This design was run with a modified .lib file in place of the original IHP SG13G2 PDK's. Gate delays, capacitances and power were changed (see the excerpt below), so these are not the results of the original IHP SG13G2. The PDK's .lef, .gds and wire RC files are unchanged.

`src/rtl/mem_port_arbiter.sv`:
```
// mem_port_arbiter: shares one single-ported synchronous memory between an
// instruction-fetch port (if), a data port (dm) and an external debug read
// port (ex). Each access takes three cycles: IDLE (arbitrate), ISSUE
// (strobe the memory), RESP (read data arrives, captured on the way back
// to IDLE). The ack pulse appears in the IDLE cycle that follows RESP.
//
// Optional feature: define MEM_ARB_DEBUG_PORT_EN to enable the ex port and
// its starvation counter. Without it, ex_* inputs are ignored and ex_ack /
// ex_data_out read as zero.
//
//   state | meaning
//   IDLE  | waiting; arbitrate among eligible requesters
//   ISSUE | mem_en high, registered address/we/wdata presented
//   RESP  | mem_rdata valid; capture into winner's register, ack next cycle

module mem_port_arbiter #(
    parameter int ADDR_W       = 10,
    parameter int STARVE_LIMIT = 8
) (
    input  logic              clock,
    input  logic              reset,
    input  logic              if_req,
    input  logic [31:0]       if_addr,
    output logic              if_ack,
    output logic [31:0]       if_rdata,
    input  logic              dm_req,
    input  logic              dm_we,
    input  logic [31:0]       dm_addr,
    input  logic [31:0]       dm_wdata,
    output logic              dm_ack,
    output logic [31:0]       dm_rdata,
    input  logic              ex_req,
    input  logic [31:0]       ex_addr,
    output logic              ex_ack,
    output logic [31:0]       ex_data_out,
    output logic              mem_en,
    output logic              mem_we,
    output logic [ADDR_W-1:0] mem_addr,
    output logic [31:0]       mem_wdata,
    input  logic [31:0]       mem_rdata,
    output logic              busy
);

    typedef enum logic [1:0] {IDLE, ISSUE, RESP} state_t;
    typedef enum logic [1:0] {WIN_IF, WIN_DM, WIN_EX} win_t;

    state_t            state_q;
    win_t              win_q;
    win_t              sel_d;
    logic              grant_d;
    logic              store_q;
    logic              mem_en_q;
    logic              mem_we_q;
    logic [ADDR_W-1:0] mem_addr_q;
    logic [ADDR_W-1:0] addr_d;
    logic [31:0]       mem_wdata_q;
    logic              if_ack_q;
    logic              dm_ack_q;
    logic [31:0]       if_rdata_q;
    logic [31:0]       dm_rdata_q;
    logic              if_elig;
    logic              dm_elig;
    logic              ex_elig;
    logic              ex_starved;

    // Byte-address bits outside the word index carry no meaning here.
    logic unused_bits;
    assign unused_bits = ^{if_addr, dm_addr, ex_addr, ex_req};

`ifdef MEM_ARB_DEBUG_PORT_EN
    localparam int CNT_W = $clog2(STARVE_LIMIT + 1);

    logic [CNT_W-1:0] starve_cnt_q;
    logic             ex_ack_q;
    logic [31:0]      ex_data_q;
    logic             ex_owns;

    assign ex_elig    = ex_req && !ex_ack_q;
    assign ex_starved = ex_elig && (starve_cnt_q == CNT_W'(STARVE_LIMIT));
    // ex is "being served" from grant through its ack cycle; no ageing then.
    assign ex_owns    = ((state_q != IDLE) && (win_q == WIN_EX)) || ex_ack_q;

    // Starvation age of a waiting ex request; cleared when ex is granted.
    always_ff @(posedge clock or posedge reset) begin
        if (reset) begin
            starve_cnt_q <= '0;
        end else if (state_q == IDLE && grant_d && sel_d == WIN_EX) begin
            starve_cnt_q <= '0;
        end else if (ex_req && !ex_owns && starve_cnt_q != CNT_W'(STARVE_LIMIT)) begin
            starve_cnt_q <= starve_cnt_q + 1'b1;
        end
    end

    assign ex_ack      = ex_ack_q;
    assign ex_data_out = ex_data_q;
`else
    assign ex_elig     = 1'b0;
    assign ex_starved  = 1'b0;
    assign ex_ack      = 1'b0;
    assign ex_data_out = '0;
`endif

    assign if_elig = if_req && !if_ack_q;
    assign dm_elig = dm_req && !dm_ack_q;

    // Fixed priority pick: starved ex, dm, if, then ex.
    always_comb begin
        grant_d = 1'b1;
        sel_d   = WIN_IF;
        addr_d  = if_addr[ADDR_W+1:2];
        if (ex_starved) begin
            sel_d  = WIN_EX;
            addr_d = ex_addr[ADDR_W+1:2];
        end else if (dm_elig) begin
            sel_d  = WIN_DM;
            addr_d = dm_addr[ADDR_W+1:2];
        end else if (if_elig) begin
            sel_d  = WIN_IF;
            addr_d = if_addr[ADDR_W+1:2];
        end else if (ex_elig) begin
            sel_d  = WIN_EX;
            addr_d = ex_addr[ADDR_W+1:2];
        end else begin
            grant_d = 1'b0;
        end
    end

    // Transaction FSM with registered memory strobes, acks and read data.
    always_ff @(posedge clock or posedge reset) begin
        if (reset) begin
            state_q     <= IDLE;
            win_q       <= WIN_IF;
            store_q     <= 1'b0;
            mem_en_q    <= 1'b0;
            mem_we_q    <= 1'b0;
            mem_addr_q  <= '0;
            mem_wdata_q <= '0;
            if_ack_q    <= 1'b0;
            dm_ack_q    <= 1'b0;
            if_rdata_q  <= '0;
            dm_rdata_q  <= '0;
`ifdef MEM_ARB_DEBUG_PORT_EN
            ex_ack_q    <= 1'b0;
            ex_data_q   <= '0;
`endif
        end else begin
            if_ack_q <= 1'b0;
            dm_ack_q <= 1'b0;
`ifdef MEM_ARB_DEBUG_PORT_EN
            ex_ack_q <= 1'b0;
`endif
            case (state_q)
                IDLE: begin
                    if (grant_d) begin
                        state_q     <= ISSUE;
                        win_q       <= sel_d;
                        store_q     <= (sel_d == WIN_DM) && dm_we;
                        mem_en_q    <= 1'b1;
                        mem_we_q    <= (sel_d == WIN_DM) && dm_we;
                        mem_addr_q  <= addr_d;
                        mem_wdata_q <= (sel_d == WIN_DM) ? dm_wdata : '0;
                    end
                end
                ISSUE: begin
                    state_q  <= RESP;
                    mem_en_q <= 1'b0;
                    mem_we_q <= 1'b0;
                end
                RESP: begin
                    state_q <= IDLE;
                    case (win_q)
                        WIN_IF: begin
                            if_ack_q   <= 1'b1;
                            if_rdata_q <= mem_rdata;
                        end
                        WIN_DM: begin
                            dm_ack_q <= 1'b1;
                            if (!store_q) dm_rdata_q <= mem_rdata;
                        end
`ifdef MEM_ARB_DEBUG_PORT_EN
                        WIN_EX: begin
                            ex_ack_q  <= 1'b1;
                            ex_data_q <= mem_rdata;
                        end
`endif
                        default: ;
                    endcase
                end
                default: state_q <= IDLE;
            endcase
        end
    end

    assign if_ack    = if_ack_q;
    assign if_rdata  = if_rdata_q;
    assign dm_ack    = dm_ack_q;
    assign dm_rdata  = dm_rdata_q;
    assign mem_en    = mem_en_q;
    assign mem_we    = mem_we_q;
    assign mem_addr  = mem_addr_q;
    assign mem_wdata = mem_wdata_q;
    assign busy      = (state_q != IDLE);

endmodule

```
`config.mk`:
```
export PLATFORM = ihp-sg13g2
export DESIGN_NAME = mem_port_arbiter
export DESIGN_NICKNAME = d
export VERILOG_FILES = /design/src/rtl/mem_port_arbiter.sv
export SDC_FILE = /design/constraint.sdc
export NUM_CORES = 1
export LEC_CHECK = 0
export BUFFER_PORTS_ARGS = -buffer_cell sg13g2_buf_2
export CAP_MARGIN = 25
export CORE_MARGIN = 18
export CORE_UTILIZATION = 40
export DETAILED_ROUTE_END_ITERATION = 7
export GPL_ROUTABILITY_DRIVEN = 0
export LIB_FILES = /design/modified/sg13g2_stdcell_typ_1p20V_25C.lib
export PLACE_DENSITY = 0.74
export REMOVE_ABC_BUFFERS = 1
export SLEW_MARGIN = 30
export SYNTH_ARGS = -nofsm -noshare
export SYNTH_HDL_FRONTEND = slang
export SYNTH_SLANG_ARGS = --single-unit
```
`constraint.sdc`:
```
create_clock -name clock -period 5.7 [get_ports clock]
set_input_delay 0.57 -clock clock [delete_from_list [all_inputs] [get_ports clock]]
set_output_delay 0.57 -clock clock [all_outputs]
set_load 0.02 [all_outputs]
```
`ihp-sg13g2_excerpts/config.mk`:
```
# Excerpt of ihp-sg13g2/config.mk
# The design's config.mk overrides what is set with ?=.
export DONT_USE_CELLS += \
sg13g2_lgcp_1 \
sg13g2_sighold \
sg13g2_slgcp_1 \
sg13g2_dfrbp_2
export IO_PLACER_V ?= Metal2
export IO_PLACER_H ?= Metal3
export MIN_ROUTING_LAYER    ?= Metal2
export MAX_ROUTING_LAYER    ?= Metal5
```
`ihp-sg13g2_excerpts/tech.lef`:
```
# Excerpt of ihp-sg13g2/lef/sg13g2_tech.lef
LAYER Metal2
  TYPE ROUTING ;
  DIRECTION VERTICAL ;
  PITCH 0.48 ;
  WIDTH 0.20 ;
END Metal2
LAYER Metal3
  TYPE ROUTING ;
  DIRECTION HORIZONTAL ;
  PITCH 0.42 ;
  WIDTH 0.20 ;
END Metal3
LAYER Metal4
  TYPE ROUTING ;
  DIRECTION VERTICAL ;
  PITCH 0.48 ;
  WIDTH 0.20 ;
END Metal4
LAYER Metal5
  TYPE ROUTING ;
  DIRECTION HORIZONTAL ;
  PITCH 0.42 ;
  WIDTH 0.20 ;
END Metal5
# Excerpt of ihp-sg13g2/lef/sg13g2_stdcell.lef
SITE CoreSite
  CLASS CORE ;
  SIZE 0.48 BY 3.78 ;
END CoreSite
```
`ihp-sg13g2_excerpts/setRC.tcl`:
```
# Excerpt of ihp-sg13g2/setRC.tcl
# Resistance in kohm and capacitance in pF, per um of wire. Final timing uses extracted values instead.
set_layer_rc -layer Metal2 -resistance 2.53519E-03 -capacitance 1.69121E-04
set_layer_rc -layer Metal3 -resistance 1.54329E-03 -capacitance 1.82832E-04
set_layer_rc -layer Metal4 -resistance 6.31424E-04 -capacitance 1.66454E-04
set_layer_rc -layer Metal5 -resistance 6.84051E-04 -capacitance 8.57431E-05
set_wire_rc -signal -resistance 2.07259E-03 -capacitance 1.73072E-04
set_wire_rc -clock -resistance 2.48603E-03 -capacitance 1.44812E-04
```
`ihp-sg13g2_excerpts/modified/cells.lib`:
```
/* modified .lib: these are not the original PDK's values */
/* Excerpt of the modified library that the flow read. Cells: for some kinds of gate, the type with
   the most instances after synthesis of run 1. It also covers part of the worst setup path after
   synthesis of run 1. Some of that path's arcs have their delay table, with only the index points
   near the path's slews and loads. Of an arc's conditions, only those that set its delay on the
   path are kept. The other tables are samples, cut to their first index points. Everything else is
   left out. */
/* /design/modified/sg13g2_stdcell_typ_1p20V_25C.lib (modified) */
library (sg13g2_stdcell_typ_1p20V_25C) {
  delay_model : table_lookup;
  capacitive_load_unit (1,pf);
  leakage_power_unit : "1pW";
  time_unit : "1ns";
  voltage_unit : "1V";
  nom_voltage : 1.2;
  power_lut_template (POWER_7x7ds1) {
    variable_1 : input_transition_time;
    variable_2 : total_output_net_capacitance;
  }
  lu_table_template (TIMING_DELAY_7x7ds1) {
    variable_1 : input_net_transition;
    variable_2 : total_output_net_capacitance;
  }
  power_lut_template (passive_POWER_7x1ds1) {
    variable_1 : input_transition_time;
  }
  cell (sg13g2_a21oi_1) {
    area : 9.072;
    cell_leakage_power : 130.504;
    pin (Y) {
      direction : "output";
      function : "!((A1*A2)+B1)";
      max_capacitance : 0.3;
      timing () {
        related_pin : "A1";
        timing_sense : negative_unate;
        timing_type : combinational;
        cell_rise (TIMING_DELAY_7x7ds1) {
          index_1 ("0.0186, 0.0966");
          index_2 ("0.001, 0.0234");
          values ( \
            "0.032368, 0.123305", \
            "0.050127, 0.145702" \
          );
        }
      }
    }
    pin (A1) {
      direction : "input";
      capacitance : 0.00322489;
    }
    pin (A2) {
      direction : "input";
      capacitance : 0.00326295;
    }
    pin (B1) {
      direction : "input";
      capacitance : 0.00307977;
    }
  }
  cell (sg13g2_and2_1) {
    area : 9.072;
    cell_leakage_power : 240.818;
    pin (X) {
      direction : "output";
      function : "(A*B)";
      max_capacitance : 0.3;
      timing () {
        related_pin : "A";
        timing_sense : positive_unate;
        timing_type : combinational;
        cell_rise (TIMING_DELAY_7x7ds1) {
          index_1 ("0.0186, 0.0966");
          index_2 ("0.001, 0.0234, 0.039");
          values ( \
            "0.052375, 0.106715, 0.14124", \
            "0.0778049, 0.132914, 0.167379" \
          );
        }
      }
    }
    pin (A) {
      direction : "input";
      capacitance : 0.00236458;
    }
    pin (B) {
      direction : "input";
      capacitance : 0.00235859;
    }
  }
  cell (sg13g2_buf_1) {
    area : 7.2576;
    cell_leakage_power : 216.221;
    pin (X) {
      direction : "output";
      function : "A";
      max_capacitance : 0.3;
      timing () {
        related_pin : "A";
        timing_sense : positive_unate;
        timing_type : combinational;
        cell_rise (TIMING_DELAY_7x7ds1) {
          index_1 ("0.0186, 0.0966");
          index_2 ("0.0234, 0.039");
          values ( \
            "0.0680358, 0.0937457", \
            "0.0880445, 0.113796" \
          );
        }
      }
    }
    pin (A) {
      direction : "input";
      capacitance : 0.0026029;
    }
  }
  cell (sg13g2_buf_2) {
    area : 9.072;
    pin (X) {
      direction : "output";
      function : "A";
      max_capacitance : 0.6;
      timing () {
        related_pin : "A";
        timing_sense : positive_unate;
        timing_type : combinational;
        cell_rise (TIMING_DELAY_7x7ds1) {
          index_1 ("0.0186, 0.0966");
          index_2 ("0.001, 0.0468, 0.078");
          values ( \
            "0.0330803, 0.0744592, 0.100281", \
            "0.05517, 0.0971866, 0.12298" \
          );
        }
      }
    }
    pin (A) {
      direction : "input";
      capacitance : 0.00301215;
    }
  }
  cell (sg13g2_dfrbpq_1) {
    area : 48.9888;
    cell_leakage_power : 474.78;
    pin (Q) {
      direction : "output";
      function : "IQ";
      max_capacitance : 0.3;
      timing () {
        related_pin : "CLK";
        timing_sense : non_unate;
        timing_type : rising_edge;
        cell_rise (TIMING_DELAY_7x7ds1) {
          index_1 ("0.0186, 0.0966");
          index_2 ("0.001, 0.0234, 0.039");
          values ( \
            "0.132865, 0.188323, 0.225141", \
            "0.164801, 0.220747, 0.257664" \
          );
        }
      }
    }
    pin (CLK) {
      direction : "input";
      capacitance : 0.00288047;
      internal_power () {
        rise_power (passive_POWER_7x1ds1) {
          index_1 ("0.0186, 0.0966");
          values ( \
            "0.0129248, 0.0124728" \
          );
        }
      }
    }
    pin (D) {
      direction : "input";
      capacitance : 0.0014764;
    }
    pin (RESET_B) {
      direction : "input";
      capacitance : 0.00529013;
    }
    ff (IQ,IQN) {
      clear : "RESET_B'";
      clocked_on : "CLK";
      next_state : "D";
    }
  }
  cell (sg13g2_inv_1) {
    area : 5.4432;
    cell_leakage_power : 88.8345;
    pin (Y) {
      direction : "output";
      function : "!(A)";
      max_capacitance : 0.3;
      timing () {
        related_pin : "A";
        timing_sense : negative_unate;
        timing_type : combinational;
        cell_rise (TIMING_DELAY_7x7ds1) {
          index_1 ("0.0186, 0.0966, 0.174");
          index_2 ("0.001, 0.0234, 0.039");
          values ( \
            "0.0183026, 0.0755582, 0.114042", \
            "0.0354517, 0.113367, 0.153384", \
            "0.0440188, 0.143317, 0.188001" \
          );
        }
      }
    }
    pin (A) {
      direction : "input";
      capacitance : 0.00338359;
    }
  }
  cell (sg13g2_mux2_1) {
    area : 18.144;
    cell_leakage_power : 229.095;
    pin (X) {
      direction : "output";
      function : "(!S*A0)+(S*A1)";
      max_capacitance : 0.3;
      timing () {
        related_pin : "A1";
        timing_sense : positive_unate;
        timing_type : combinational;
        cell_fall (TIMING_DELAY_7x7ds1) {
          index_1 ("0.0186, 0.0966, 0.174");
          index_2 ("0.001, 0.0234");
          values ( \
            "0.0581961, 0.103061", \
            "0.077205, 0.122662", \
            "0.0916194, 0.138352" \
          );
        }
      }
      timing () {
        related_pin : "S";
        timing_sense : negative_unate;
        timing_type : combinational;
        when : "(A0 * !A1)";
        cell_fall (TIMING_DELAY_7x7ds1) {
          index_1 ("0.0186, 0.0966");
          index_2 ("0.001, 0.0234, 0.039");
          values ( \
            "0.0831642, 0.12281, 0.144487", \
            "0.103195, 0.142798, 0.164548" \
          );
        }
      }
      internal_power () {
        related_pin : "S";
        rise_power (POWER_7x7ds1) {
          index_1 ("0.0186, 0.0966");
          index_2 ("0.001, 0.0234");
          values ( \
            "0.00889523, 0.00926822", \
            "0.00880572, 0.0091598" \
          );
        }
      }
    }
    pin (A0) {
      direction : "input";
      capacitance : 0.00294738;
    }
    pin (A1) {
      direction : "input";
      capacitance : 0.00305769;
    }
    pin (S) {
      direction : "input";
      capacitance : 0.00535333;
    }
  }
  cell (sg13g2_nand3_1) {
    area : 9.072;
    cell_leakage_power : 95.9033;
    pin (Y) {
      direction : "output";
      function : "!(A*B*C)";
      max_capacitance : 0.3;
      timing () {
        related_pin : "A";
        timing_sense : negative_unate;
        timing_type : combinational;
        cell_rise (TIMING_DELAY_7x7ds1) {
          index_1 ("0.0186, 0.0966");
          index_2 ("0.001, 0.0234");
          values ( \
            "0.0238253, 0.0831301", \
            "0.0458436, 0.123102" \
          );
        }
      }
      internal_power () {
        related_pin : "C";
        rise_power (POWER_7x7ds1) {
          index_1 ("0.0186, 0.0966");
          index_2 ("0.001, 0.0234, 0.039");
          values ( \
            "0.0031433, 0.00315923, 0.00310628", \
            "0.00285954, 0.00301663, 0.00300888" \
          );
        }
      }
    }
    pin (A) {
      direction : "input";
      capacitance : 0.00342693;
    }
    pin (B) {
      direction : "input";
      capacitance : 0.00358129;
    }
    pin (C) {
      direction : "input";
      capacitance : 0.00354521;
    }
  }
  cell (sg13g2_nor2b_1) {
    area : 9.072;
    cell_leakage_power : 135.468;
    pin (Y) {
      direction : "output";
      function : "!(A+!B_N)";
      max_capacitance : 0.3;
      timing () {
        related_pin : "B_N";
        timing_sense : positive_unate;
        timing_type : combinational;
        cell_rise (TIMING_DELAY_7x7ds1) {
          index_1 ("0.0186, 0.0966, 0.174");
          index_2 ("0.001, 0.0234");
          values ( \
            "0.0603881, 0.170687", \
            "0.0885604, 0.199067", \
            "0.106671, 0.21733" \
          );
        }
      }
    }
    pin (A) {
      direction : "input";
      capacitance : 0.00377129;
    }
    pin (B_N) {
      direction : "input";
      capacitance : 0.00292305;
    }
  }
  cell (sg13g2_o21ai_1) {
    area : 9.072;
    cell_leakage_power : 196.292;
    pin (Y) {
      direction : "output";
      function : "!((A1+A2)*B1)";
      max_capacitance : 0.3;
      timing () {
        related_pin : "A1";
        timing_sense : negative_unate;
        timing_type : combinational;
        cell_rise (TIMING_DELAY_7x7ds1) {
          index_1 ("0.0186, 0.0966");
          index_2 ("0.001, 0.0234");
          values ( \
            "0.0487943, 0.163248", \
            "0.0696043, 0.186903" \
          );
        }
      }
    }
    pin (A1) {
      direction : "input";
      capacitance : 0.00286582;
    }
    pin (A2) {
      direction : "input";
      capacitance : 0.00283951;
    }
    pin (B1) {
      direction : "input";
      capacitance : 0.00272819;
    }
  }
  cell (sg13g2_tielo) {
    area : 7.2576;
    cell_leakage_power : 82.7226;
    pin (L_LO) {
      direction : "output";
      function : "0";
    }
  }
}
```
Results with the modified .lib:
# Word-level counts from Yosys, hierarchy flattened
# Cells that the tools add are included.
totals:
  ff_bits: 115
  in_bits: 166
  output_inout_bits: 144
  word_cells: 45
classes:
  n_eq_ne: 5
  muxes: 15
  n_bitwise: 1
  reduce_logical: 13
ops:
  columns: ["operator", "n"]
  rows:
  - ["32-bit two-way mux", 1]
  - ["10-bit two-way mux", 1]
  - ["1-bit two-way mux", 9]
  - ["2-bit by 1-bit == test with 1-bit output (second input constant)", 3]
  - ["2-bit AND reduction", 3]
  - ["2-bit logical NOT", 2]
  - ["1-bit one-hot mux with 2 select lines", 2]
  - ["2-bit one-hot mux with 2 select lines", 1]
  - ["2-bit nonzero test", 2]
  - ["1-bit logical AND", 3]
  - ["3-bit AND reduction", 1]
  - ["2-bit == test (second input constant)", 1]
  - ["1-bit logical NOT", 2]
  - ["2-bit two-way mux", 1]
  - ["2-bit inequality test (second input constant)", 1]
  - ["1-bit NOT", 1]

# Depth between registers and ports, before layout
# Gate-level depths: netlist of run 1.
depth:
  ltp_word: 7
  ltp_mapped: 6
  depth_no_buf: 4

# Worst setup path after synthesis of run 1
# No wires, ideal clock.
synth_path:
  path_type: "in2reg"
  start: "input port dm_req"
  end: "register mem_addr_q[0] (netlist: mem_addr[0])"
  setup_time_ns: 0.100
  arrival_time_ns: 0.970
  required_time_ns: 5.600
  path_slack_ns: 4.630
  cell_stages: 5
  n_path_buf: 2
  path_cell_list: "nor2b_1 > buf_1 > buf_2 > mux2_1 > mux2_1"
synth_via:
  elab_chain_cells: 3
  word_cells_on_any_way: 4
  cone_classes: "mux (2); reduce/logical (2)"
synth_rtl:
  columns: ["item", "line_no", "rtl"]
  rows:
  - ["from (decl)", "26", "input logic dm_req,"]
  - ["1-bit logical AND *", "104", "assign dm_elig = dm_req && !dm_ack_q;"]
  - ["1-bit two-way mux", "114", "end else if (dm_elig) begin"]
  - ["2-bit AND reduction (no source line)", null, null]
  - ["to (signal assigned)", "160", "mem_addr_q <= addr_d;"]
  - ["to (decl)", "54", "logic [ADDR_W-1:0] mem_addr_q;"]
# Every way passes the cells marked *; elsewhere a longest branch is shown, timed or not.
# A chain may end at the register's enable or synchronous reset.

# Worst setup path in the final report of run 1
layout_path:
  start: "input port if_req"
  end: "register mem_addr_q[7] (netlist: mem_addr[7])"
layout_via:
  elab_chain_cells: 4
layout_rtl:
  columns: ["item", "line_no", "rtl"]
  rows:
  - ["from (decl)", "22", "input logic if_req,"]
  - ["1-bit logical AND", "103", "assign if_elig = if_req && !if_ack_q;"]
  - ["1-bit two-way mux", "117", "end else if (if_elig) begin"]
  - ["1-bit two-way mux", "114", null]
  - ["2-bit AND reduction (no source line)", null, null]
# Every way passes these cells.

# Cells and area after synthesis of run 1, for the excerpt's cell types
synth_cells_by_type:
  columns: ["cell", "n", "total_area_um2"]
  rows:
  - ["dfrbpq_1", 114, 5584.7]
  - ["mux2_1", 84, 1524.1]
  - ["buf_1", 40, 290.3]
  - ["inv_1", 37, 201.4]
  - ["nand3_1", 34, 308.4]
  - ["o21ai_1", 34, 308.4]
  - ["buf_2", 10, 90.7]
  - ["a21oi_1", 2, 18.1]
  - ["and2_1", 2, 18.1]
  - ["nor2b_1", 2, 18.1]
  - ["tielo", 1, 7.3]
  - ["other types (10)", 14, 161.5]
  - ["total", 374, 8531.3]

# Slew, load and delay along the worst setup path after synthesis of run 1
# No wires, ideal clock.
synth_path_start:
  path_type: "in2reg"
  input_arrival_ns: 0.5700
synth_path_arcs:
  columns: ["cell", "pins", "edges", "in_slew_ns", "output_load_pF", "cell_delay_ns"]
  rows:
  - ["nor2b_1", "B_N->Y", "rise->rise", 0.0000, 0.0026, 0.0617]
  - ["buf_1", "A->X", "rise->rise", 0.0436, 0.0309, 0.0868]
  - ["buf_2", "A->X", "rise->rise", 0.0790, 0.0489, 0.0938]
  - ["mux2_1", "S->X", "rise->fall", 0.0641, 0.0030, 0.0984]
  - ["mux2_1", "A1->X", "fall->fall", 0.0209, 0.0015, 0.0597]
synth_capture:
  arrival_time_ns: 0.9704
  required_time_ns: 5.6002
  path_slack_ns: 4.6298

Results with the modified .lib:
==> run summary, run 1 <==
The run finished, with violations left. The checks that failed: max-fanout violations. The highest fanout seen on the critical path is 8. The placeable core region came out at 20,890 um^2.

The CTS buffer count is 49. The final wirelength is 20.37 mm. The count of different cell masters after synthesis is 21. The number of antenna violations at the first check in global routing is 0. The critical path contains buffers and inverters numbering 5 combined. The largest family of logic cells by synthesized area is multiplexers. The cell sitting at the root of the clock tree is a sg13g2_buf_8. The layout cell share with drive strength beyond 1 is 40.18%. The first detailed-routing pass ran for 4 iterations.

Dividing the final minimum period by the clock period gives 21.67%. The aggregate negative setup slack is 0 ns. The first global-routing pass estimated 30.11 mm of wire. Dividing the detail-routed wire length by the instance count gives 31.00 um. The worst setup path is captured at a flop.

The antenna cell count is 0. Across the placement rows, the number of tap cells is 0. The effective utilization at floorplan is 40.84%. Headroom to the max-slew limit came out at 93.70%. The number of max-fanout violations in the final report came out at 1.

The fraction of synthesized cell area taken by the top area cell type came out at 65.46%. The area of the mapped netlist is 8531 um^2. The path type of the worst min-delay path is reg2reg. The clock transition at the registers of the reported paths is 0.01 ns.

The register bit count reported by yosys is 114. In the post-synthesis netlist, the biggest area contributors are sg13g2_dfrbpq_1, sg13g2_mux2_1, sg13g2_nand3_1. The overall routing resource usage came out at 8.163%. The die outline width came out at 182.0 um.

The final critical delay including setup and external delays came out at 1.235 ns. The number of global-route vias before repair came out at 3,848. The critical path data required time is 5.81 ns. The post-synthesis cell count came out at 374. The worst clock skew came out at 0.004137 ns. The worst hold slack came out at 0.2311 ns. Overall power consumption after layout is estimated at 4.569 mW.

Entering global routing, the biggest net connects 17 pins. IR analysis of the VDD net gives a maximum drop of 4091 uV. Summed over all cells, the static leakage comes to 948.4 nW. The total of hold buffers inserted after clock tree synthesis came out at 0. The critical path is of the in2reg type. The delay contributed by the slowest stage of the critical path is 0.12 ns. The dominant delay contributor by cell family on the critical path is buffers and inverters. The number of warnings printed during yosys synthesis is 1.

The maximum clock frequency is 0.8095 GHz. The slew at the pin closest to its max-slew limit came out at 0.1579 ns. The post-CTS setup buffer count came out at 0.

In the routed layout, each cell is associated on average with a via count of 5.391. The arrival time of data at the critical path endpoint came out at 1.34 ns. The number of design rule violations left after detail routing came out at 0.

The number of max-slew violations in the final report is 0. For this design, the slowest cell found on the critical path is sg13g2_a21oi_1. The final count of negative-setup-slack endpoints came out at 0. Setup repair after global routing left no endpoint under its margin.

The overall die area came out at 33,140 um^2. The TritonCTS sink count came out at 114. The total via count in the routed design came out at 3,542.

The worst setup path is launched from an input port. The count of routing violations after the opening detailed-route iteration is 159. Summing the areas of all and, or, nand and nor instances in the mapped netlist gives 4.913% of the synthesized area. The remaining antenna violation count is 0. The final-stage net count came out at 811. Averaged over all synthesized cells, the footprint is 22.81 um^2.

Of the total synthesized cell area, the portion taken by XOR and XNOR cells is 0%. TritonCTS built the clock tree. The floorplan has 38 rows. The clock latency reported for the late side of the worst-skew pair came out at 0.21 ns.

The post-cts sizing count came out at 0. Traced cell by cell, the critical path runs through buf_2 -> nand2b_1 -> a21oi_1 -> buf_1 -> buf_1 -> buf_1 -> buf_1 -> mux2_1. The synthesized design spends more area on one cell type than any other, namely sg13g2_dfrbpq_1. The areal power density over the cells is 378.7 nW/um^2. By instance count, the cell type seen most on the critical path is sg13g2_buf_1. The number of top-level design ports came out at 310. The multiplexer area fraction after synthesis is 17.86%. The number of buffers on the longest clock path is 3. The utilization after layout is 57.75%. The height of the die is 182.0 um. Summing the sequential cell areas from Yosys gives 65.46% of the chip area.

The H-tree generated during clock tree synthesis spans 5 levels. The fraction of the mapped netlist area in compound gates came out at 3.977%. The final-report hold violation count came out at 0. The area growth from synthesis to layout came out at 41.41%. The count of port buffers added during placement came out at 199. The global-route congestion overflow total came out at 0. Max-cap violations in this run came to 0.

The detailed placement HPWL is 16.17 mm.
Yosys cell counts (all sizes together):
cell and instances:
a21o 1, a21oi 2, and2 2, and3 1
buf 54, dfrbpq 114, inv 38, mux2 84
nand2 2, nand2b 2, nand3 34, nand4 1
nor2 2, nor2b 2, o21ai 34, tielo 1
final cells by class:
class / count / area (um^2)
Clock buffer: 63 / 1631
Timing Repair Buffer: 242 / 2117
Inverter: 38 / 208.7
Sequential cell: 114 / 5585
Tie cell: 33 / 239.5
Multi-Input combinational cell: 167 / 2283
Fill cell: 1066 / 8827
power breakdown:
group          internal [mW]  switching [mW]  total [mW]
Clock                   1.13           0.344        1.47
Combinational          0.520           0.555        1.08
Sequential              1.89           0.135        2.02
flip-flops by register name, indices dropped and copies added (netlist names):
name       cells
dm_ack         1
dm_rdata      32
if_ack         1
if_rdata      32
mem_addr      10
mem_en         1
mem_wdata     32
mem_we         1
state_q        2
store_q        1
win_q          1
per-layer routing:
metal   up-vias  routed length [um]  GRT usage [%]  share of wire (%)
Metal1     1842                   -              -                  -
Metal2     1631               12540          23.66                 62
Metal3       69                7362          10.60                 36
Metal4        0                 462              0                2.3
Metal5        -                   0              0                  0
final timing paths:
kind / from / endpoint / slack, ns / cells after the start
worst min-delay path: win_q[0]$_DFFE_PP0P_ / dm_ack$_DFF_PP0_ / 0.23 / 1
min in group asynchronous: reset / if_rdata[19]$_DFFE_PP0P_ / 0.58 / 2
worst min register to register: win_q[0]$_DFFE_PP0P_ / dm_ack$_DFF_PP0_ / 0.23 / 1
worst max-delay path: if_req / mem_addr[7]$_DFFE_PP0P_ / 4.46 / 8
worst max register to register: state_q[1]$_DFFE_PP0P_ / dm_rdata[31]$_DFFE_PP0P_ / 4.52 / 6
max in group asynchronous: reset / state_q[0]$_DFFE_PP0P_ / 4.56 / 6
stage by stage:
| stage | cells | instance area, um^2 | setup WS (ns) |
|---|---|---|---|
| global route | 657 | 12060 | 4.422 |
| global placement | 594 | 10430 | 4.270 |
| floorplan | 352 | 8315 | 3.188 |
| finish | 657 | 12060 | 4.465 |
| detailed placement | 594 | 10430 | 4.254 |
| CTS | 657 | 12060 | 4.473 |
logic make-up (layout without fill, tap and decap cells):
| logic type | count (synthesis) | in the layout |
|---|---|---|
| AOI/OAI and AO/OA | 37 | 37 |
| buffers and inverters | 92 | 343 |
| DFF | 114 | 114 |
| muxes | 84 | 84 |
| other | 1 | 33 |
| and+or+nand+nor | 46 | 46 |
placed cells by master (no fill, tap or decap):
master	netlist	routed
sg13g2_buf_2	10	213
sg13g2_dfrbpq_1	114	114
sg13g2_mux2_1	84	84
sg13g2_buf_1	40	43
sg13g2_inv_1	37	37
sg13g2_nand3_1	34	34
sg13g2_o21ai_1	34	34
sg13g2_tielo	1	33
sg13g2_buf_8	1	33
sg13g2_buf_16	0	16
sg13g2_nor2b_1	2	2
sg13g2_and2_1	2	2
sg13g2_nand2b_1	2	2
sg13g2_a21oi_1	2	2
sg13g2_nand2_1	2	2
sg13g2_and3_1	1	1
sg13g2_nor2_2	1	1
sg13g2_inv_2	1	1
sg13g2_nand4_1	1	1
sg13g2_a21o_1	1	1
sg13g2_nor2_1	1	1
(Power assumes the default switching activity.)
==> run 2: changes to the inputs <==
Settings changed: ABC_AREA from default to 1.
Clock period 5.7 ns to 1.2 ns, I/O delays scaled along.
Results with the modified .lib:
==> run summary, run 2 <==
The total iterations of the first detailed-routing run is 4 (unchanged). The total of hold buffers inserted after clock tree synthesis came out at 0 (unchanged). The sum of internal, switching and leakage power came out at 21.45 mW (+370%). The worst clock skew is 0.003679 ns (-0.0004584 ns). The utilization after layout came out at 58.88% (+1.1 points). The number of warnings printed during yosys synthesis is 1 (unchanged). The overall routing resource usage is 8.077% (-0.086 points). The number of max-slew violations in the final report is 0 (unchanged).

Leaving out fill and tap cells, the most frequent cell in the layout is sg13g2_buf_2. The final critical delay including setup and external delays is 0.9154 ns. The highest fanout seen on the critical path was 8 (unchanged).

The CTS buffer count came out at 49 (unchanged). The final wirelength came out at 20.27 mm (-0.47%). The fraction of synthesized cell area in xor and xnor cells came out at 0% (unchanged). The checks that failed: max-fanout violations.

The most common cell in the synthesized netlist is sg13g2_dfrbpq_1. The via count normalized by instance count was 5.199 (-3.6%). The share of the yosys chip area belonging to registers is 64.53% (-0.93 points). The remaining antenna violation count is 0 (unchanged). The leakage dissipation was 940.1 nW (-0.88%). The clock transition at the registers of the reported paths came to 0.01 ns (about the same). The placed standard-cell area came out at 10,750 um^2 (+3.0%). The root cell of the clock tree is sg13g2_buf_8. The fraction of the mapped netlist area in compound gates came to 14.13% (+10 points). The count of port buffers added during placement is 199 (unchanged). The TritonCTS sink count was 114 (unchanged). The post-synthesis cell count came to 464 (+24%).

The number of global-route vias before repair came to 4,305 (+12%). The setup path with the least slack is of type reg2reg. The number of top-level design ports is 310 (unchanged).

The number of buffers on the longest clock path came to 3 (unchanged). The placeable core region is 21,030 um^2 (+0.66%). The number of antenna violations at the first check in global routing came out at 0 (unchanged). The first-pass GRT wire length was 30.61 mm (+1.7%).

The overall die area is 33,520 um^2 (+1.2%). The die outline width came out at 183.1 um (+0.58%). The multiplexer area fraction after synthesis is 0% (-18 points).

The final count of negative-setup-slack endpoints came out at 0 (unchanged). The count of routing violations after the opening detailed-route iteration is 155 (-2.5%). The cell count after placement came out at 705 (+19%). The slew at the pin closest to its max-slew limit is 0.2962 ns (+0.1383 ns).

The layout cell share with drive strength beyond 1 is 38.93% (-1.3 points). The height of the die came out at 183.1 um (+0.58%). The share of synthesized cell area in and, or, nand and nor gates came to 12.64% (+7.7 points). The worst setup path is launched from a flop.

The fraction of synthesized cell area taken by the top area cell type came to 64.53% (-0.93 points). The worst-case headroom to the max-slew limit came out at 88.19% (-5.5 points). The total via count in the routed design is 3,993 (+13%). The detailed placement HPWL came to 16.13 mm (-0.27%). The run finished, with violations left. The area of the mapped netlist is 8655 um^2 (+1.4%).

The well tap count came out at 0 (unchanged). The commonest register cell after synthesis is sg13g2_dfrbpq_1. The number of max-cap violations came out at 0 (unchanged). The maximum clock frequency is 1.092 GHz. The post-cts sizing count is 0 (unchanged). The aggregate negative setup slack came out at 0 ns (unchanged). The final-report hold violation count came out at 0 (unchanged).

TritonCTS built the clock tree. The portion of the clock cycle consumed by the worst path in the final layout is 76.28%. The clock latency reported for the late side of the worst-skew pair came out at 0.21 ns (about the same).

The effective utilization at floorplan was 41.16% (+0.32 points). The number of H-tree levels was 5 (unchanged). The number of max-fanout violations in the final report was 1 (unchanged). The final-stage net count was 922 (+14%). By count the netlist is led by sg13g2_dfrbpq_1, sg13g2_o21ai_1, sg13g2_inv_1, sg13g2_nand2_1, sg13g2_buf_1. The critical path data required time is 1.29 ns (-4.52 ns).

The global-route congestion overflow total is 0 (unchanged). Compared with the post-synthesis result, the final layout area differs by 43.06%. The synthesized design spends more area on one cell type than any other, namely sg13g2_dfrbpq_1. The areal power density over the cells is 1733 nW/um^2 (+360%). The top cell types in the final layout, fill and taps aside, are sg13g2_buf_2, sg13g2_dfrbpq_1, sg13g2_o21ai_1. The largest net degree at the start of global routing came out at 17 (unchanged).

The number of core rows came out at 38 (unchanged). The number of design rule violations left after detail routing came out at 0 (unchanged). The average routed wire per standard cell came out at 26.39 um (-15%).

The average footprint of a synthesized cell came out at 18.65 um^2 (-18%). The register bit count reported by yosys is 114 (unchanged). The worst setup path is captured at a flop. The largest family of logic cells by synthesized area is compound AO/OA/AOI/OAI gates. The arrival time of data at the critical path endpoint came out at 1.01 ns (-0.33 ns). The path type of the worst min-delay path is in2reg.

The antenna cell count came out at 0 (unchanged). The post-CTS setup buffer count came out at 0 (unchanged). The maximum VDD drop was 19,970 uV (+390%). The filler cell count in the final layout came out at 1,084 (+1.7%). By area the synthesized netlist is led by sg13g2_dfrbpq_1, sg13g2_o21ai_1, sg13g2_a21o_1. The count of different cell masters after synthesis came out at 18 (-14%). The number of cells in the finished layout apart from fillers was 768 (+17%). Setup repair after global routing left no endpoint under its margin.

The area of all placed cells without fillers came out at 12,380 um^2 (+2.6%).
## run 2: cell count changes after synthesis, moves of 6 or more
cell,before,now
sg13g2_buf_4,3,10
sg13g2_o21ai_1,34,57
sg13g2_nor2_1,1,35
sg13g2_a21oi_1,2,33
sg13g2_nand3_1,34,1
sg13g2_mux2_1,84,0
sg13g2_nand2_1,2,43
sg13g2_inv_1,37,43
sg13g2_a21o_1,1,32
sg13g2_nor2b_1,2,12
sg13g2_nor2b_2,0,20
sg13g2_nand2b_1,2,10
## run 2: final cells by class
type	instances	area (um^2)	share of cell area (%)
Clock buffer	63	1631	13.17
Inverter	43	234.1	1.890
Multi-Input combinational cell	248	2317	18.71
Timing Repair Buffer	267	2375	19.18
Sequential cell	114	5585	45.11
Tie cell	33	239.5	1.934
## run 2: cell families (layout without fill, tap and decap cells)
| group | count (synthesis) | count (layout) |
|---|---|---|
| AOI/OAI and AO/OA | 122 | 122 |
| buffers and inverters | 101 | 373 |
| and+or+nand+nor | 126 | 126 |
| other | 1 | 33 |
| DFF | 114 | 114 |
## run 2: routing by layer
layer	wire length (um)	global-route usage, %	up-vias
Metal5	0	0	-
Metal4	181	0.1343	0
Metal3	9367	13.30	25
Metal2	10720	19.58	1849
Metal1	-	-	2119
## run 2: worst paths after layout
kind                                                 end  cells past startpoint                     start  slack [ns]
worst max-delay path            dm_rdata[14]$_DFFE_PP0P_                      6    state_q[1]$_DFFE_PP0P_        0.28
worst min-delay path            if_rdata[29]$_DFFE_PP0P_                      3             mem_rdata[29]        0.04
worst max register to register  dm_rdata[14]$_DFFE_PP0P_                      6    state_q[1]$_DFFE_PP0P_        0.28
worst min register to register  dm_rdata[29]$_DFFE_PP0P_                      2  dm_rdata[29]$_DFFE_PP0P_        0.24
max in group asynchronous        if_rdata[3]$_DFFE_PP0P_                      4                     reset        0.68
min in group asynchronous       dm_rdata[16]$_DFFE_PP0P_                      3                     reset        0.33
## run 2: critical path, stage by stage, from the launching register on
cell	delay (ns)
sg13g2_dfrbpq_1	0.18
sg13g2_inv_1	0.08
sg13g2_nor3_2	0.09
sg13g2_nand2_1	0.17
sg13g2_buf_1	0.10
sg13g2_buf_1	0.09
sg13g2_o21ai_1	0.08
## run 2: power by group
| part | internal, mW | switching [mW] | total (mW) |
|---|---|---|---|
| Sequential | 8.81 | 0.627 | 9.43 |
| Combinational | 2.26 | 2.77 | 5.03 |
| Clock | 5.36 | 1.63 | 6.99 |
| Total | 16.4 | 5.03 | 21.5 |
## run 2: through the flow
stage | setup WS, ns | hold slack (ns)
global placement | 0.3048 | 0.2316
CTS | 0.2624 | 0.03054
detailed placement | 0.2734 | 0.2340
finish | 0.2846 | 0.04068
global route | 0.1858 | 0.02483
floorplan | -0.8616 | 0.2075
==> run 3: changes to the inputs <==
Clock period 1.2 ns to 0.89 ns, I/O delays scaled along.
Results with the modified .lib:
==> run summary, run 3 (same netlist as run 2, synthesis figures left out) <==
The flow ran to the end, but the final reports show violations. The checks that failed: max-fanout violations. The register-to-register setup slack came out at 0.10 ns (-0.18 ns). In this run the critical register-to-register path is captured at mem_wdata[0]$_DFFE_PP0P_.

The well tap count is 0 (unchanged). The number of max-cap violations was 0 (unchanged). The launch point of the worst reg-to-reg path is dm_ack$_DFF_PP0_. Leaving out fill and tap cells, the most frequent cell in the layout is sg13g2_buf_2. The clock latency reported for the late side of the worst-skew pair came to 0.21 ns (about the same). The number of global-route vias before repair is 4,392 (+2.0%). The slew at the pin closest to its max-slew limit was 0.1581 ns (-0.1381 ns). The die outline width came out at 183.1 um (unchanged). The number of buffers on the longest clock path came to 3 (unchanged). The sum of internal, switching and leakage power came out at 29.02 mW (+35%).

Relative to the synthesized area, the layout overhead comes to 44.24%. The worst hold slack is 0.01225 ns (-0.02843 ns). The number of gates on the worst path with buffers counted was 5 (-1).

Grouping stages by cell kind, the critical path spends the most delay in buffers and inverters. In the layout the commonest cells are sg13g2_buf_2, sg13g2_dfrbpq_1, sg13g2_o21ai_1. The detailed placement HPWL came out at 16.04 mm (-0.51%). The number of max-fanout violations in the final report is 1 (unchanged). The final wirelength came out at 20.36 mm (+0.46%). The first-pass GRT wire length is 30.92 mm (+1.0%).

The maximum clock frequency is 1.267 GHz (+16%). The total iterations of the first detailed-routing run came to 4 (unchanged). The global-route congestion overflow total came out at 0 (unchanged). The nature of the critical path endpoint is a flop. The root buffer cell chosen for the clock tree is sg13g2_buf_8. The overall die area is 33,520 um^2 (unchanged). The number of cells on the worst hold path is 3 (unchanged). The signal on the critical path passes through nor2_2 -> o21ai_1 -> buf_1 -> buf_1 -> a21o_1. The CTS buffer count is 49 (unchanged). The worst clock skew came out at 0.004092 ns (+0.0004125 ns). The delay contributed by the slowest stage of the critical path is 0.17 ns (about the same). The count of port buffers added during placement is 199 (unchanged).

The clock transition at the registers of the reported paths is 0.01 ns (about the same). The area of all sequential standard cells came to 5585 um^2 (unchanged). The remaining antenna violation count came out at 0 (unchanged). The path type of the worst min-delay path is in2reg. The worst hold path terminates at if_rdata[28]$_DFFE_PP0P_. The count of routing violations after the opening detailed-route iteration came out at 205 (+32%). The critical hold path startpoint is mem_rdata[28]. The average routed wire per standard cell is 26.48 um (+0.33%). The combined buffer and inverter count along the critical path is 2 (-1). The final count of negative-setup-slack endpoints came out at 0 (unchanged).

The height of the die is 183.1 um (unchanged). The worst-case headroom to the max-slew limit is 93.69% (+5.5 points). The antenna cell count came to 0 (unchanged).

The TritonCTS sink count is 114 (unchanged). The placeable core region came out at 21,030 um^2 (unchanged). The areal power density over the cells came out at 2325 nW/um^2 (+34%). The final critical delay including setup and external delays is 0.7895 ns (-0.1259 ns). The final-report hold violation count came out at 0 (unchanged).

Setup repair after global routing left no endpoint under its margin. The number of antenna violations at the first check in global routing came out at 0 (unchanged). The number of top-level design ports is 310 (unchanged). The number of H-tree levels came out at 5 (unchanged).

The final-stage net count is 923 (+0.11%). The worst-case reg-to-reg path depth came out at 5 (-1). The leakage dissipation was 931.1 nW (-0.96%). The effective utilization at floorplan came out at 41.16% (unchanged). The layout cell share with drive strength beyond 1 was 39.66% (+0.73 points). The area taken by multi-input logic gates came out at 2321 um^2 (+0.16%). The arrival time of data at the critical path endpoint is 0.90 ns (-0.11 ns). The critical path's most frequent cell is sg13g2_buf_1. The maximum VDD drop came out at 26,500 uV (+33%). The critical path data required time is 1.00 ns (-0.29 ns). The number of core rows came to 38 (unchanged). The largest net degree at the start of global routing came out at 17 (unchanged).

The portion of the clock cycle consumed by the worst path in the final layout is 88.71% (+12 points). The overall routing resource usage came to 8.151% (+0.073 points). STA classifies the critical path startpoint as a flop. The number of design rule violations left after detail routing was 0 (unchanged).

The filler cell count in the final layout came out at 1,090 (+0.55%). The worst-path cell with the longest stage delay is sg13g2_dfrbpq_1. The highest fanout seen on the critical path came to 8 (unchanged). The total via count in the routed design came out at 3,982 (-0.28%). The via count normalized by instance count came out at 5.178 (-0.41%). By startpoint and endpoint, the worst setup path is classified as reg2reg. The number of max-slew violations in the final report is 0 (unchanged). TritonCTS built the clock tree.
run 3: changes by cell type in the layout (fill, tap and decap cells not counted), sizes merged:
cell	before	now
dlygate4sd3	0	3
buf	330	328
run 3: worst reg2reg max path, delay by kind of cell, from the launching register on:
kind            cells  stage delay (ns)
simple gates        1             0.08
buf+inv             2             0.23
compound gates      2             0.22
flops               1             0.17
run 3: power by group:
group	total (mW)	internal (mW)	switching, mW
Sequential	12.7	11.9	0.857
Clock	9.47	7.23	2.24
Combinational	6.82	3.09	3.73
Total	29.0	22.2	6.83
run 3: per-stage QoR:
stage	worst slack (ns)	setup TNS (ns)	std cells	util, %	instance area (um^2)
final	0.1005	0	769	59.36	12480
after global routing	0.008409	0	769	59.36	12480
after CTS	0.05338	0	769	59.34	12480
after detailed placement	0.05464	0	703	51.35	10800
after global placement	0.06726	0	703	51.35	10800
after floorplan	-1.141	-192.40	438	-	8375
run 3: worst max path at each step:
stage                                 from                  endpoint  slack [ns]
floorplan                            reset          dm_ack$_DFF_PP0_       -1.14
global placement    state_q[1]$_DFFE_PP0P_   dm_rdata[6]$_DFFE_PP0P_        0.07
detailed placement  state_q[1]$_DFFE_PP0P_  dm_rdata[30]$_DFFE_PP0P_        0.05
CTS                 state_q[1]$_DFFE_PP0P_  dm_rdata[30]$_DFFE_PP0P_        0.05
global route              dm_ack$_DFF_PP0_   mem_addr[7]$_DFFE_PP0P_       0.008
finish                    dm_ack$_DFF_PP0_  mem_wdata[0]$_DFFE_PP0P_        0.10
run 3: cell type report:
cell class / instances / area share (%)
clock buffers: 63 / 13.07
inverters: 43 / 1.890
multi-input cells: 248 / 18.59
flip-flops and latches: 114 / 44.74
tie cells: 33 / 1.919
repair buffers: 268 / 19.80
run 3: repair_timing:
| item | 4_1_cts | 5_1_grt |
|---|---|---|
| hold buffers | 3 | 0 |
| hold endpoints to repair | 3 | 0 |
| setup buffers | 0 | 0 |
| gates resized for setup | 0 | 2 |
| endpoints found under the setup margin | 0 | 14 |
run 3: layer usage:
layer / vias to the layer above / routed length, um / global-route usage (%)
Metal5: - / 0 / 0
Metal4: 0 / 75 / 0
Metal3: 21 / 9552 / 13.56
Metal2: 1841 / 10740 / 19.71
Metal1: 2120 / - / -
